**config.mk**
```make
export PLATFORM = asap7
export DESIGN_NAME = pipelined_control_unit
export DESIGN_NICKNAME = d
export VERILOG_FILES = /design/src/rtl/pipelined_control_unit.sv
export SDC_FILE = /design/constraint.sdc
export NUM_CORES = 1
export LEC_CHECK = 0
export BUFFER_PORTS_ARGS = -buffer_cell BUFx3_ASAP7_75t_R
export CAP_MARGIN = 20
export CELL_PAD_IN_SITES_DETAIL_PLACEMENT = 1
export CELL_PAD_IN_SITES_GLOBAL_PLACEMENT = 1
export CORE_AREA = 1.2 1.2 9.4 8.8
export CORNER = TC
export DETAILED_ROUTE_END_ITERATION = 7
export DIE_AREA = 0 0 10.6 10
export PLACE_DENSITY_LB_ADDON = 0.2
export SYNTH_ARGS = -nofsm -noshare
export SYNTH_HDL_FRONTEND = slang
export SYNTH_SLANG_ARGS = --single-unit
```
**constraint.sdc**
```tcl
# times in ps, capacitances in fF
create_clock -name clk -period 347 [get_ports clk]
set_input_delay 17.35 -clock clk [delete_from_list [all_inputs] [get_ports clk]]
set_output_delay 17.35 -clock clk [all_outputs]
set_load 0.5 [all_outputs]
```
**src/rtl/pipelined_control_unit.sv**
```systemverilog
// Decode-to-EX control unit: one-cycle registered control word with load-use and multicycle M-op stalls.
// Backpressure: inReady drops for load-use hazards, flush and MULDIV_WAIT; bubbles are registered meanwhile.
module pipelined_control_unit #(
    parameter int REG_ADDR_W     = 5,
    parameter int MULDIV_LATENCY = 4,
    parameter bit ENABLE_M       = 1'b1
) (
    input  logic                  clk,
    input  logic                  resetN,
    input  logic                  flush,
    input  logic                  inValid,
    output logic                  inReady,
    input  logic [6:0]            opcode,
    input  logic [6:0]            funct7,
    input  logic [REG_ADDR_W-1:0] rd,
    input  logic [REG_ADDR_W-1:0] rs1,
    input  logic [REG_ADDR_W-1:0] rs2,
    output logic                  outValid,
    output logic                  pcUpdate,
    output logic                  memoryReadEnable,
    output logic                  memoryWriteEnable,
    output logic                  registerWriteEnable,
    output logic                  pcAdderSrc,
    output logic                  writeBackFromAluOrMemory,
    output logic [1:0]            aluSrc1,
    output logic [1:0]            aluSrc2,
    output logic [2:0]            aluOperation,
    output logic                  mulDivEnable,
    output logic                  illegal,
    output logic [REG_ADDR_W-1:0] outRd,
    output logic                  busy
);
    typedef enum logic {RUN, MULDIV_WAIT} state_t;

    typedef struct packed {
        logic       pcUpdate;
        logic       memRd;
        logic       memWr;
        logic       regWr;
        logic       pcAdderSrc;
        logic       wbMem;
        logic [1:0] aluSrc1;
        logic [1:0] aluSrc2;
        logic [2:0] aluOp;
        logic       mulDiv;
        logic       illegal;
    } ctrlWord_t;

    localparam logic [6:0] OP_R      = 7'b0110011;
    localparam logic [6:0] OP_I      = 7'b0010011;
    localparam logic [6:0] OP_LOAD   = 7'b0000011;
    localparam logic [6:0] OP_STORE  = 7'b0100011;
    localparam logic [6:0] OP_BRANCH = 7'b1100011;
    localparam logic [6:0] OP_JAL    = 7'b1101111;
    localparam logic [6:0] OP_JALR   = 7'b1100111;
    localparam logic [6:0] OP_LUI    = 7'b0110111;
    localparam logic [6:0] OP_AUIPC  = 7'b0010111;
    localparam logic [6:0] F7_MULDIV = 7'b0000001;
    localparam logic [3:0] WAIT_LOAD = 4'(MULDIV_LATENCY - 1);

    state_t                state;
    logic [3:0]            waitCnt;
    ctrlWord_t             word;
    ctrlWord_t             dec;
    logic                  loadUse;
    logic                  accept;

    always_comb begin
        dec = '0;
        case (opcode)
            OP_R: begin
                dec.regWr  = 1'b1;
                dec.aluOp  = 3'b010;
                dec.mulDiv = ENABLE_M && (funct7 == F7_MULDIV);
            end
            OP_I: begin
                dec.regWr   = 1'b1;
                dec.aluSrc2 = 2'b01;
                dec.aluOp   = 3'b011;
            end
            OP_LOAD: begin
                dec.regWr   = 1'b1;
                dec.memRd   = 1'b1;
                dec.wbMem   = 1'b1;
                dec.aluSrc2 = 2'b01;
            end
            OP_STORE: begin
                dec.memWr   = 1'b1;
                dec.aluSrc2 = 2'b01;
            end
            OP_BRANCH: begin
                dec.pcUpdate = 1'b1;
                dec.aluOp    = 3'b001;
            end
            OP_JAL: begin
                dec.pcUpdate = 1'b1;
                dec.regWr    = 1'b1;
                dec.aluSrc1  = 2'b01;
                dec.aluSrc2  = 2'b10;
                dec.aluOp    = 3'b100;
            end
            OP_JALR: begin
                dec.pcUpdate   = 1'b1;
                dec.regWr      = 1'b1;
                dec.aluSrc1    = 2'b01;
                dec.aluSrc2    = 2'b10;
                dec.aluOp      = 3'b101;
                dec.pcAdderSrc = 1'b1;
            end
            OP_LUI: begin
                dec.regWr   = 1'b1;
                dec.aluSrc1 = 2'b10;
                dec.aluSrc2 = 2'b01;
                dec.aluOp   = 3'b110;
            end
            OP_AUIPC: begin
                dec.regWr   = 1'b1;
                dec.aluSrc1 = 2'b01;
                dec.aluSrc2 = 2'b01;
                dec.aluOp   = 3'b111;
            end
            default: dec.illegal = 1'b1;
        endcase
    end

    // Hazard is judged against the word currently held in EX, i.e. the register outputs.
    assign loadUse = outValid && word.memRd && (outRd != '0) && inValid &&
                     ((outRd == rs1) || (outRd == rs2));
    assign inReady = (state == RUN) && !loadUse && !flush;
    assign accept  = inValid && inReady;

    always_ff @(posedge clk or negedge resetN) begin
        if (!resetN) begin
            state    <= RUN;
            waitCnt  <= '0;
            word     <= '0;
            outValid <= 1'b0;
            outRd    <= '0;
        end else if (flush) begin
            state    <= RUN;
            waitCnt  <= '0;
            word     <= '0;
            outValid <= 1'b0;
            outRd    <= '0;
        end else begin
            if (accept) begin
                word     <= dec;
                outValid <= 1'b1;
                outRd    <= rd;
                if (dec.mulDiv && (MULDIV_LATENCY > 1)) begin
                    state   <= MULDIV_WAIT;
                    waitCnt <= WAIT_LOAD;
                end
            end else begin
                word     <= '0;
                outValid <= 1'b0;
                outRd    <= '0;
            end
            // Leave the wait on the same edge the counter lands on zero.
            if (state == MULDIV_WAIT) begin
                waitCnt <= waitCnt - 4'd1;
                if (waitCnt <= 4'd1) begin
                    state <= RUN;
                end
            end
        end
    end

    assign pcUpdate                 = word.pcUpdate;
    assign memoryReadEnable         = word.memRd;
    assign memoryWriteEnable        = word.memWr;
    assign registerWriteEnable      = word.regWr;
    assign pcAdderSrc               = word.pcAdderSrc;
    assign writeBackFromAluOrMemory = word.wbMem;
    assign aluSrc1                  = word.aluSrc1;
    assign aluSrc2                  = word.aluSrc2;
    assign aluOperation             = word.aluOp;
    assign mulDivEnable             = word.mulDiv;
    assign illegal                  = word.illegal;
    assign busy                     = (state == MULDIV_WAIT);

endmodule

```
==> flow_summary_export.csv, run 1 <==
group,metric,value,unit
status,outcome,"complete, no violations",
final_layout,stdcell_count,306,
timing,setup_viol,0,
clocking,h-tree-depth,1,
drt,detail_route.iter0.violations,27,
timing,max_freq,3120,MHz
clocking,clk_pin_slew_worst_paths,42,ps
grt,grt_pass1_vias,1641,
drt,drtPass1Iterations,2,
yosys,synthArstFlopShare,100,%
drt,routedWlPerCell,1.65,µm
pwr,pwr-share-clk,35.0,%
timing,rsz0062_at_grt,"false",
drt,wirelength_m2,207,µm
yosys,yosysWarnings,1,
die,die_area,106,µm²
place,gp_congestion,0.508,
worst_setup_path,arrival,303,ps
timing,min_period,320,ps
timing,slew_viol_final,0,
worst_setup_path,crit_path_start_kind,"flip-flop",
hold_path,hold_class,"input pin to flip-flop",
clocking,cts_max_path_buffers,2,
worst_setup_path,cp_slowest_stage_delay,79,ps
clocking,ctsResizeCount,0,
die,die_x,10.6,µm
die,io_pins,56,
grt,grt_pass1_wl,799,µm
pwr,netSwitchingFraction,31.4,%
worst_setup_path,r2r-end,"pcUpdate",
grt,grt_overflow,0,
worst_setup_path,cp_cell_sequence,"XNOR2x2 -> OR5x1 -> AO21x2 -> AND2x2 -> BUFx3",
worst_setup_path,critPathCaptureType,"output port",
timing,post-route-period-util,92.2,%
pwr,intPower,0.0906,mW
timing,finalHoldViolCount,0,
die,start_util,34.5,%
pwr,pwr-share-seq,38.2,%
worst_setup_path,r2r_slack,40,ps
timing,skew,4.86,ps
place,dp_hpwl,389,µm
hold_path,min_to,"aluSrc1[1]",
drt,routed-wl-m4,48,µm
yosys,synth_area,20.5,µm²
drt,ant_nets,0,
die,die-height,10,µm
hold_path,whs_path_depth,3,
worst_setup_path,cp_max_fo,8,
yosys,yosysSeqAreaShare,46.2,%
timing,slew_headroom,64.9,%
die,fp-row-count,27,
yosys,syn_inst,144,
worst_setup_path,slowest_stage,"DFFASRHQNx1",
hold_path,min-delay-start,"inValid",
final_layout,area_growth,46.9,%
place,io_buffers,55,
clocking,insertion_delay,49,ps
grt,grt_max_degree,26,
pwr,combinationalPowerShare,26.8,%
pwr,leakagePower,24.2,nW
clocking,cts_sinks,25,
final_layout,drive_gt1_share,48.4,%
final_layout,final_cell_mix,"BUFx3, INVx1, BUFx2",
flow_run,cap_violations,0,
yosys,ys_ff_latch,25,
place,preCtsSetupSlack,61.3,ps
worst_setup_path,reg2reg_depth,6,
worst_setup_path,r2r_start,"outRd[3]",
drt,post_drt_via_cell_ratio,5.34,
worst_setup_path,cp_top_family,"flip-flops",
place,place_inst,275,
timing,tightest_slew,112,ps
pwr,total_power,0.132,mW
timing,setup_slack,27.0,ps
grt,grt_usage,5.88,%
final_layout,layout_commonest_cell,"BUFx3",
clocking,cts_tree,"built",
pwr,p_sw,0.0415,mW
drt,drc,0,
yosys,synth_ff_type,"DFFASRHQNx1",
drt,num_vias,1634,
yosys,synth_area_per_cell,0.142,µm²
drt,m3_length,229,µm
final_layout,diodes,0,
pwr,peakVddDrop,1.56,mV
worst_setup_path,critPathKind,"flip-flop to output port",
drt,wirelength,505,µm
yosys,synthDistinctLibCells,27,
worst_setup_path,cp.required,330,ps
final_layout,fin_nets,286,
die,core-area,59.4,µm²
pwr,p_per_area,4390,nW/µm²
timing,tns,0,ps
clocking,cts_buffers,3,
worst_setup_path,worst-path-buf-inv,1,
clocking,cts_root_buffer,"BUFx2",
clocking,post-cts-setup-buffer-count,0,
## repair_timing
| item | 4_1_cts | 5_1_grt |
|---|---|---|
| endpoints found under the hold margin | 44 | 1 |
| endpoints found under the setup margin | 0 | 0 |
| hold buffers | 26 | 1 |
## cell type report
| cell class | count | area, µm² |
|---|---|---|
| flip-flops and latches | 25 | 9.48 |
| tie cells | 25 | 1.09 |
| well taps | 54 | 1.57 |
| fillers | 454 | 29.3 |
| repair buffers | 83 | 6.87 |
| multi-input cells | 83 | 9.29 |
| clock buffers | 4 | 0.423 |
| inverters | 32 | 1.40 |
## registers in the layout, summed over array words and instances, names as in the netlist, 2 cells and up
signal / count
aluOperation: 3
aluSrc2: 2
waitCnt: 4
aluSrc1: 2
outRd: 5
## worst register-to-register path, stage delays in order, from the launching register on
cell and delay [ps]:
DFFASRHQNx1 80, AND5x1 47, OR4x1 19, AO21x2 26, AND3x2 63, AND4x1 40, BUFx2 18
## per-stage QoR
stage	utilization (%)	hold slack, ps	cell area (µm²)
3_3_place_gp	46.7	27.6	27.7
4_1_cts	50.6	0.571	30.0
5_1_grt	50.7	0.00318	30.1
2_1_floorplan	-	-3.81	21.5
3_5_place_dp	46.7	27.4	27.7
6_report	50.7	3.19	30.1
## cell usage after synthesis, drive strengths merged (3+ instances only)
cell       number  area, µm²
OR5             3      0.350
AND4            6      0.612
OA21            4      0.408
NAND2           4      0.350
AND3            9      0.802
DFFASRHQN      25       9.48
XNOR2          11       1.76
AO21           10      0.889
AND2           15       1.72
INV            32       1.40
AND5            4      0.467
OR4             3      0.306
NOR2            3      0.262
BUF             3      0.292
## cell families after synthesis
logic type                Yosys count  share of synthesized area, %
AOI/OAI and AO/OA                  20                          10.5
and+or+nand+nor                    52                          26.2
DFF                                25                          46.2
xor gates and xnor gates           11                          8.61
other                               1                         0.213
buffers and inverters              35                          8.25
## power groups by stage
stage	Sequential [mW]	Combinational (mW)	Clock (mW)
floorplan	0.0522	0.0153	0
global placement	0.0523	0.0305	0
detailed placement	0.0524	0.0305	0
CTS	0.0504	0.0351	0.0470
global route	0.0505	0.0373	0.0497
finish	0.0504	0.0354	0.0463
## layer usage
layer  track usage, %  vias up  share of wire [%]
M7                  0        -                  0
M6                  0        0                  0
M5               1.79        0                3.8
M4               2.77       20                9.5
M3               11.4       91                 45
M2               12.7      860                 41
M1                  -      663                  -
## worst max path at each step
stage / endpoint / cells past startpoint / slack, ps / start
after floorplan: aluSrc1[0] / 6 / 82 / outRd[1]
after global placement: registerWriteEnable / 5 / 67 / outRd[2]
after detailed placement: memoryReadEnable / 5 / 61 / outRd[3]
after CTS: inReady / 5 / 26 / outRd[2]
after global routing: inReady / 5 / 16 / outRd[2]
final: inReady / 5 / 27 / outRd[2]
No activity file was read; power rests on OpenSTA's default activity.
==> run 2: changes to the inputs <==
--- a/config.mk
+++ b/config.mk
@@ -5,7 +5,7 @@
 export SDC_FILE = /design/constraint.sdc
 export NUM_CORES = 1
 export LEC_CHECK = 0
-export BUFFER_PORTS_ARGS = -buffer_cell BUFx3_ASAP7_75t_R
+export BUFFER_PORTS_ARGS = -buffer_cell BUFx2_ASAP7_75t_R
 export CAP_MARGIN = 20
 export CELL_PAD_IN_SITES_DETAIL_PLACEMENT = 1
 export CELL_PAD_IN_SITES_GLOBAL_PLACEMENT = 1
==> run 2 against run 1 <==
  * Core utilization shrank 1.5 points
  * Fmax is 0.49% higher
  * Worst hold slack improved by 1.6 ps
  * Critical path type unchanged
==> flow_summary_export.csv, run 2 (synthesis gave the netlist of run 1 again) <==
group,metric,value,unit
status,outcome,"complete, no violations",
timing,min_period,318,ps
die,core-area,59.4,µm²
worst_setup_path,r2r_start,"outRd[3]",
pwr,peakVddDrop,1.74,mV
die,fp-row-count,27,
place,dp_hpwl,374,µm
timing,skew,5.25,ps
clocking,ctsResizeCount,0,
grt,grt_max_degree,26,
worst_setup_path,critPathCaptureType,"output port",
clocking,cts_root_buffer,"BUFx2",
final_layout,top_register,"outRd",
hold_path,min-delay-start,"inValid",
final_layout,drive_gt1_share,48.2,%
place,gp_congestion,0.504,
grt,grt_overflow,0,
flow_run,cap_violations,0,
worst_setup_path,cp_max_fo,8,
worst_setup_path,cp.required,330,ps
die,start_util,34.5,%
final_layout,layout_commonest_cell,"BUFx2",
timing,max_freq,3140,MHz
drt,detail_route.iter0.violations,49,
timing,finalHoldViolCount,0,
worst_setup_path,critPathKind,"flip-flop to output port",
drt,num_vias,1651,
drt,ant_nets,0,
drt,routedWlPerCell,1.54,µm
clocking,post-cts-setup-buffer-count,0,
clocking,h-tree-depth,1,
worst_setup_path,arrival,301,ps
final_layout,area_growth,42.7,%
timing,slew_headroom,65.1,%
drt,drtPass1Iterations,2,
die,die_x,10.6,µm
clocking,cts_buffers,3,
final_layout,final_cell_mix,"BUFx2, INVx1, DFFASRHQNx1, TIEHIx1, XNOR2x2",
hold_path,hold_class,"input pin to flip-flop",
timing,tns,0,ps
pwr,p_per_area,4400,nW/µm²
worst_setup_path,crit_path_start,"outRd[0]",
final_layout,largest_reg_flops,5,
timing,setup_viol,0,
die,io_pins,56,
drt,wirelength,469,µm
drt,post_drt_via_cell_ratio,5.41,
grt,grt_pass1_wl,756,µm
clocking,insertion_delay,50,ps
clocking,cts_tree,"built",
grt,grt_usage,5.57,%
die,die_area,106,µm²
worst_setup_path,crit_path_start_kind,"flip-flop",
timing,tightest_slew,112,ps
final_layout,fin_area,29.2,µm²
pwr,leakagePower,21.6,nW
place,place_area,26.9,µm²
grt,grt_pass1_vias,1557,
drt,drc,0,
clocking,cts_max_path_buffers,2,
final_layout,diodes,0,
die,die-height,10,µm
place,io_buffers,55,
final_layout,fin_nets,285,
clocking,clk_pin_slew_worst_paths,42,ps
timing,post-route-period-util,91.8,%
clocking,cts_sinks,25,
timing,rsz0062_at_grt,"false",
timing,slew_viol_final,0,
-- run 2: cell count changes in the layout (fill, tap and decap cells not counted), sizes merged --
cell / change
BUF: -1
-- run 2: final timing paths --
kind	to	slack, ps	cells after the start
setup reg to reg	pcUpdate	43	6
max in group asynchronous	outRd[0]	307	3
hold reg to reg	waitCnt[3]	83	3
setup / recovery	inReady	29	5
hold / removal	aluSrc1[1]	5	3
min in group asynchronous	illegal	8	3
-- run 2: repair_timing --
| item | CTS | global route |
|---|---|---|
| setup endpoints to repair | 0 | 0 |
| hold buffers | 24 | 2 |
| hold endpoints to repair | 42 | 2 |
-- run 2: critical path: stages, from the launching register on --
cell and delay [ps]:
DFFASRHQNx1 78, XNOR2x2 42, OR5x1 47, AO21x2 36, AND2x2 28, BUFx2 20
-- run 2: layout make-up --
| cell class | count | area, µm² |
|---|---|---|
| clock buffers | 4 | 0.423 |
| fillers | 418 | 30.2 |
| inverters | 32 | 1.40 |
| multi-input cells | 83 | 9.29 |
| flip-flops and latches | 25 | 9.48 |
| well taps | 54 | 1.57 |
| tie cells | 25 | 1.09 |
| repair buffers | 82 | 5.99 |
-- run 2: power breakdown --
part | internal (mW) | switching, mW | total, mW
clock | 0.0210 | 0.0251 | 0.0461
sequential | 0.0492 | 0.00111 | 0.0504
combinational | 0.0176 | 0.0147 | 0.0323
-- run 2: layer usage --
layer  up-vias  routed length (µm)  part of all wire (%)  global-route usage (%)
M1         661                   -                     -                       -
M2         864                 185                    39                    13.0
M3         103                 202                    43                    9.76
M4          23                  59                    13                    2.57
M5           0                  21                   4.5                    2.03
M6           0                   0                     0                       0
M7           -                   0                     0                       0
-- run 2: stage by stage --
step	power [mW]	hold WS (ps)	setup WS, ps	utilization [%]	cells
floorplan	0.0674	-3.81	81.9	-	168
global placement	0.0800	33.6	67.1	45.3	275
detailed placement	0.0799	33.8	64.4	45.3	275
CTS	0.130	0.126	27.4	49.0	303
global route	0.135	1.79	17.1	49.2	305
finish	0.129	4.75	28.5	49.2	305
==> run 3: changes to the inputs <==
--- a/config.mk
+++ b/config.mk
@@ -13,7 +13,7 @@
 export CORNER = TC
 export DETAILED_ROUTE_END_ITERATION = 7
 export DIE_AREA = 0 0 10.6 10
-export PLACE_DENSITY_LB_ADDON = 0.2
+export PLACE_DENSITY = 0.71
 export SYNTH_ARGS = -nofsm -noshare
 export SYNTH_HDL_FRONTEND = slang
 export SYNTH_SLANG_ARGS = --single-unit
==> run 3 against run 2 <==
  * Wire length grew 2.6%
  * Core utilization shrank 0.47 points
  * Critical path type unchanged
  * Via count grew 0.42%
  * Largest power group unchanged
  * Register-to-register slack is essentially flat
  * Non-clock buffer count shrank 2
==> flow_summary_export.csv, run 3 (synthesis gave the netlist of run 1 again) <==
group,metric,value,unit
final_layout,layout_commonest_cell,"BUFx2",
hold_path,hold_class,"input pin to flip-flop",
drt,ant_nets,0,
pwr,total_power,0.119,mW
worst_setup_path,r2r-end,"registerWriteEnable",
worst_setup_path,reg2reg_depth,6,
timing,rsz0062_at_grt,"false",
final_layout,final_cell_mix,"BUFx2, INVx1, DFFASRHQNx1, TIEHIx1, XNOR2x2",
clocking,cts_tree,"built",
timing,finalHoldViolCount,0,
timing,skew,5.73,ps
flow_run,cap_violations,0,
worst_setup_path,critPathCaptureType,"output port",
clocking,cts_max_path_buffers,2,
pwr,p_per_area,4100,nW/µm²
worst_setup_path,cp_cell_sequence,"XNOR2x2 -> OR5x1 -> AO21x2 -> AND2x2 -> BUFx2",
final_layout,top_register,"outRd",
worst_setup_path,slowest_stage,"DFFASRHQNx1",
hold_path,min_to,"illegal",
final_layout,largest_reg_flops,5,
timing,min_period,316,ps
hold_path,whs_path_depth,3,
drt,wirelength,481,µm
grt,grt_usage,5.81,%
timing,post-route-period-util,91.0,%
die,start_util,34.5,%
clocking,post-cts-setup-buffer-count,0,
worst_setup_path,cp_top_family,"flip-flops",
place,io_buffers,55,
drt,drc,0,
die,die_area,106,µm²
clocking,cts_buffers,3,
status,outcome,"complete, no violations",
timing,whs,2.56,ps
timing,tns,0,ps
final_layout,fill_cells,439,
worst_setup_path,cp.required,330,ps
worst_setup_path,r2r_start,"outRd[2]",
grt,grt_pass1_wl,789,µm
worst_setup_path,cp_slowest_stage_delay,78,ps
final_layout,drive_gt1_share,47.8,%
timing,slew_viol_final,0,
worst_setup_path,crit_path_start_kind,"flip-flop",
timing,setup_viol,0,
place,dp_hpwl,376,µm
grt,grt_max_degree,26,
die,io_pins,56,
drt,routedWlPerCell,1.59,µm
worst_setup_path,r2r_slack,43,ps
worst_setup_path,worst-path-buf-inv,1,
final_layout,fin_area,29.0,µm²
die,fp-row-count,27,
timing,max_freq,3170,MHz
clocking,cts_root_buffer,"BUFx2",
timing,slew_headroom,66.0,%
worst_setup_path,cp_max_fo,8,
pwr,leakagePower,21.2,nW
final_layout,area_growth,41.3,%
die,core-area,59.4,µm²
clocking,cts_sinks,25,
final_layout,diodes,0,
drt,num_vias,1658,
die,die-height,10,µm
hold_path,min-delay-start,"opcode[2]",
die,die_x,10.6,µm
worst_setup_path,critPathKind,"flip-flop to output port",
clocking,h-tree-depth,1,
clocking,insertion_delay,49,ps
grt,grt_pass1_vias,1624,
final_layout,fin_nets,283,
place,gp_congestion,0.500,
place,place_inst,275,
drt,post_drt_via_cell_ratio,5.47,
place,place_area,26.9,µm²
worst_setup_path,arrival,298,ps
grt,grt_overflow,0,
drt,detail_route.iter0.violations,18,
final_layout,stdcell_count,303,
clocking,clk_pin_slew_worst_paths,38,ps
drt,drtPass1Iterations,2,
pwr,peakVddDrop,1.18,mV
timing,tightest_slew,109,ps
[run 3: cell types whose count changed in the layout (fill, tap and decap cells not counted), sizes merged]
cell and delta:
BUF -2
[run 3: stage by stage]
stage / util [%] / worst slack [ps]
after floorplan: - / 81.9
after global placement: 45.3 / 68.3
after detailed placement: 45.3 / 62.5
after CTS: 48.6 / 28.3
after global routing: 48.7 / 16.3
final: 48.7 / 31.3
[run 3: final cells by class]
cell class | count | area [µm²] | share of cell area [%]
Sequential cell | 25 | 9.48 | 32.7
Multi-Input combinational cell | 83 | 9.29 | 32.1
Timing Repair Buffer | 80 | 5.85 | 20.2
Tap cell | 54 | 1.57 | 5.44
Inverter | 32 | 1.40 | 4.83
Tie cell | 25 | 1.09 | 3.77
Clock buffer | 4 | 0.292 | 1.01
[run 3: worst max-delay path by stage]
| stage | cells after the start | endpoint | start | slack, ps |
|---|---|---|---|---|
| 6_report | 5 | inReady | outRd[0] | 31 |
| 5_1_grt | 5 | inReady | outRd[2] | 16 |
| 4_1_cts | 5 | inReady | outRd[0] | 28 |
| 3_5_place_dp | 5 | memoryReadEnable | outRd[4] | 63 |
| 3_3_place_gp | 5 | pcUpdate | outRd[2] | 68 |
| 2_1_floorplan | 6 | aluSrc1[0] | outRd[1] | 82 |
[run 3: report_power, final]
group | internal [mW] | total, mW | switching [mW] | leakage (nW)
Clock | 0.0118 | 0.0362 | 0.0244 | 0.273
Combinational | 0.0173 | 0.0321 | 0.0147 | 17.3
Sequential | 0.0493 | 0.0504 | 0.00113 | 3.60
Total | 0.0784 | 0.119 | 0.0402 | 21.2
[run 3: routing by layer]
metal	global-route usage [%]	wire, µm	up-vias
M4	2.23	43	23
M2	13.0	198	880
M5	1.59	15	0
M7	0	0	-
M1	-	-	657
M6	0	0	0
M3	11.4	224	98
[run 3: worst min-delay path, cell delays in order]
cell     delay [ps]
BUFx2            21
AOI22x1          10
OA21x2           23
[run 3: timing repair]
action                    4_1_cts  5_1_grt
resized for setup               0        0
hold endpoints to repair       42        1
hold buffers                   23        1
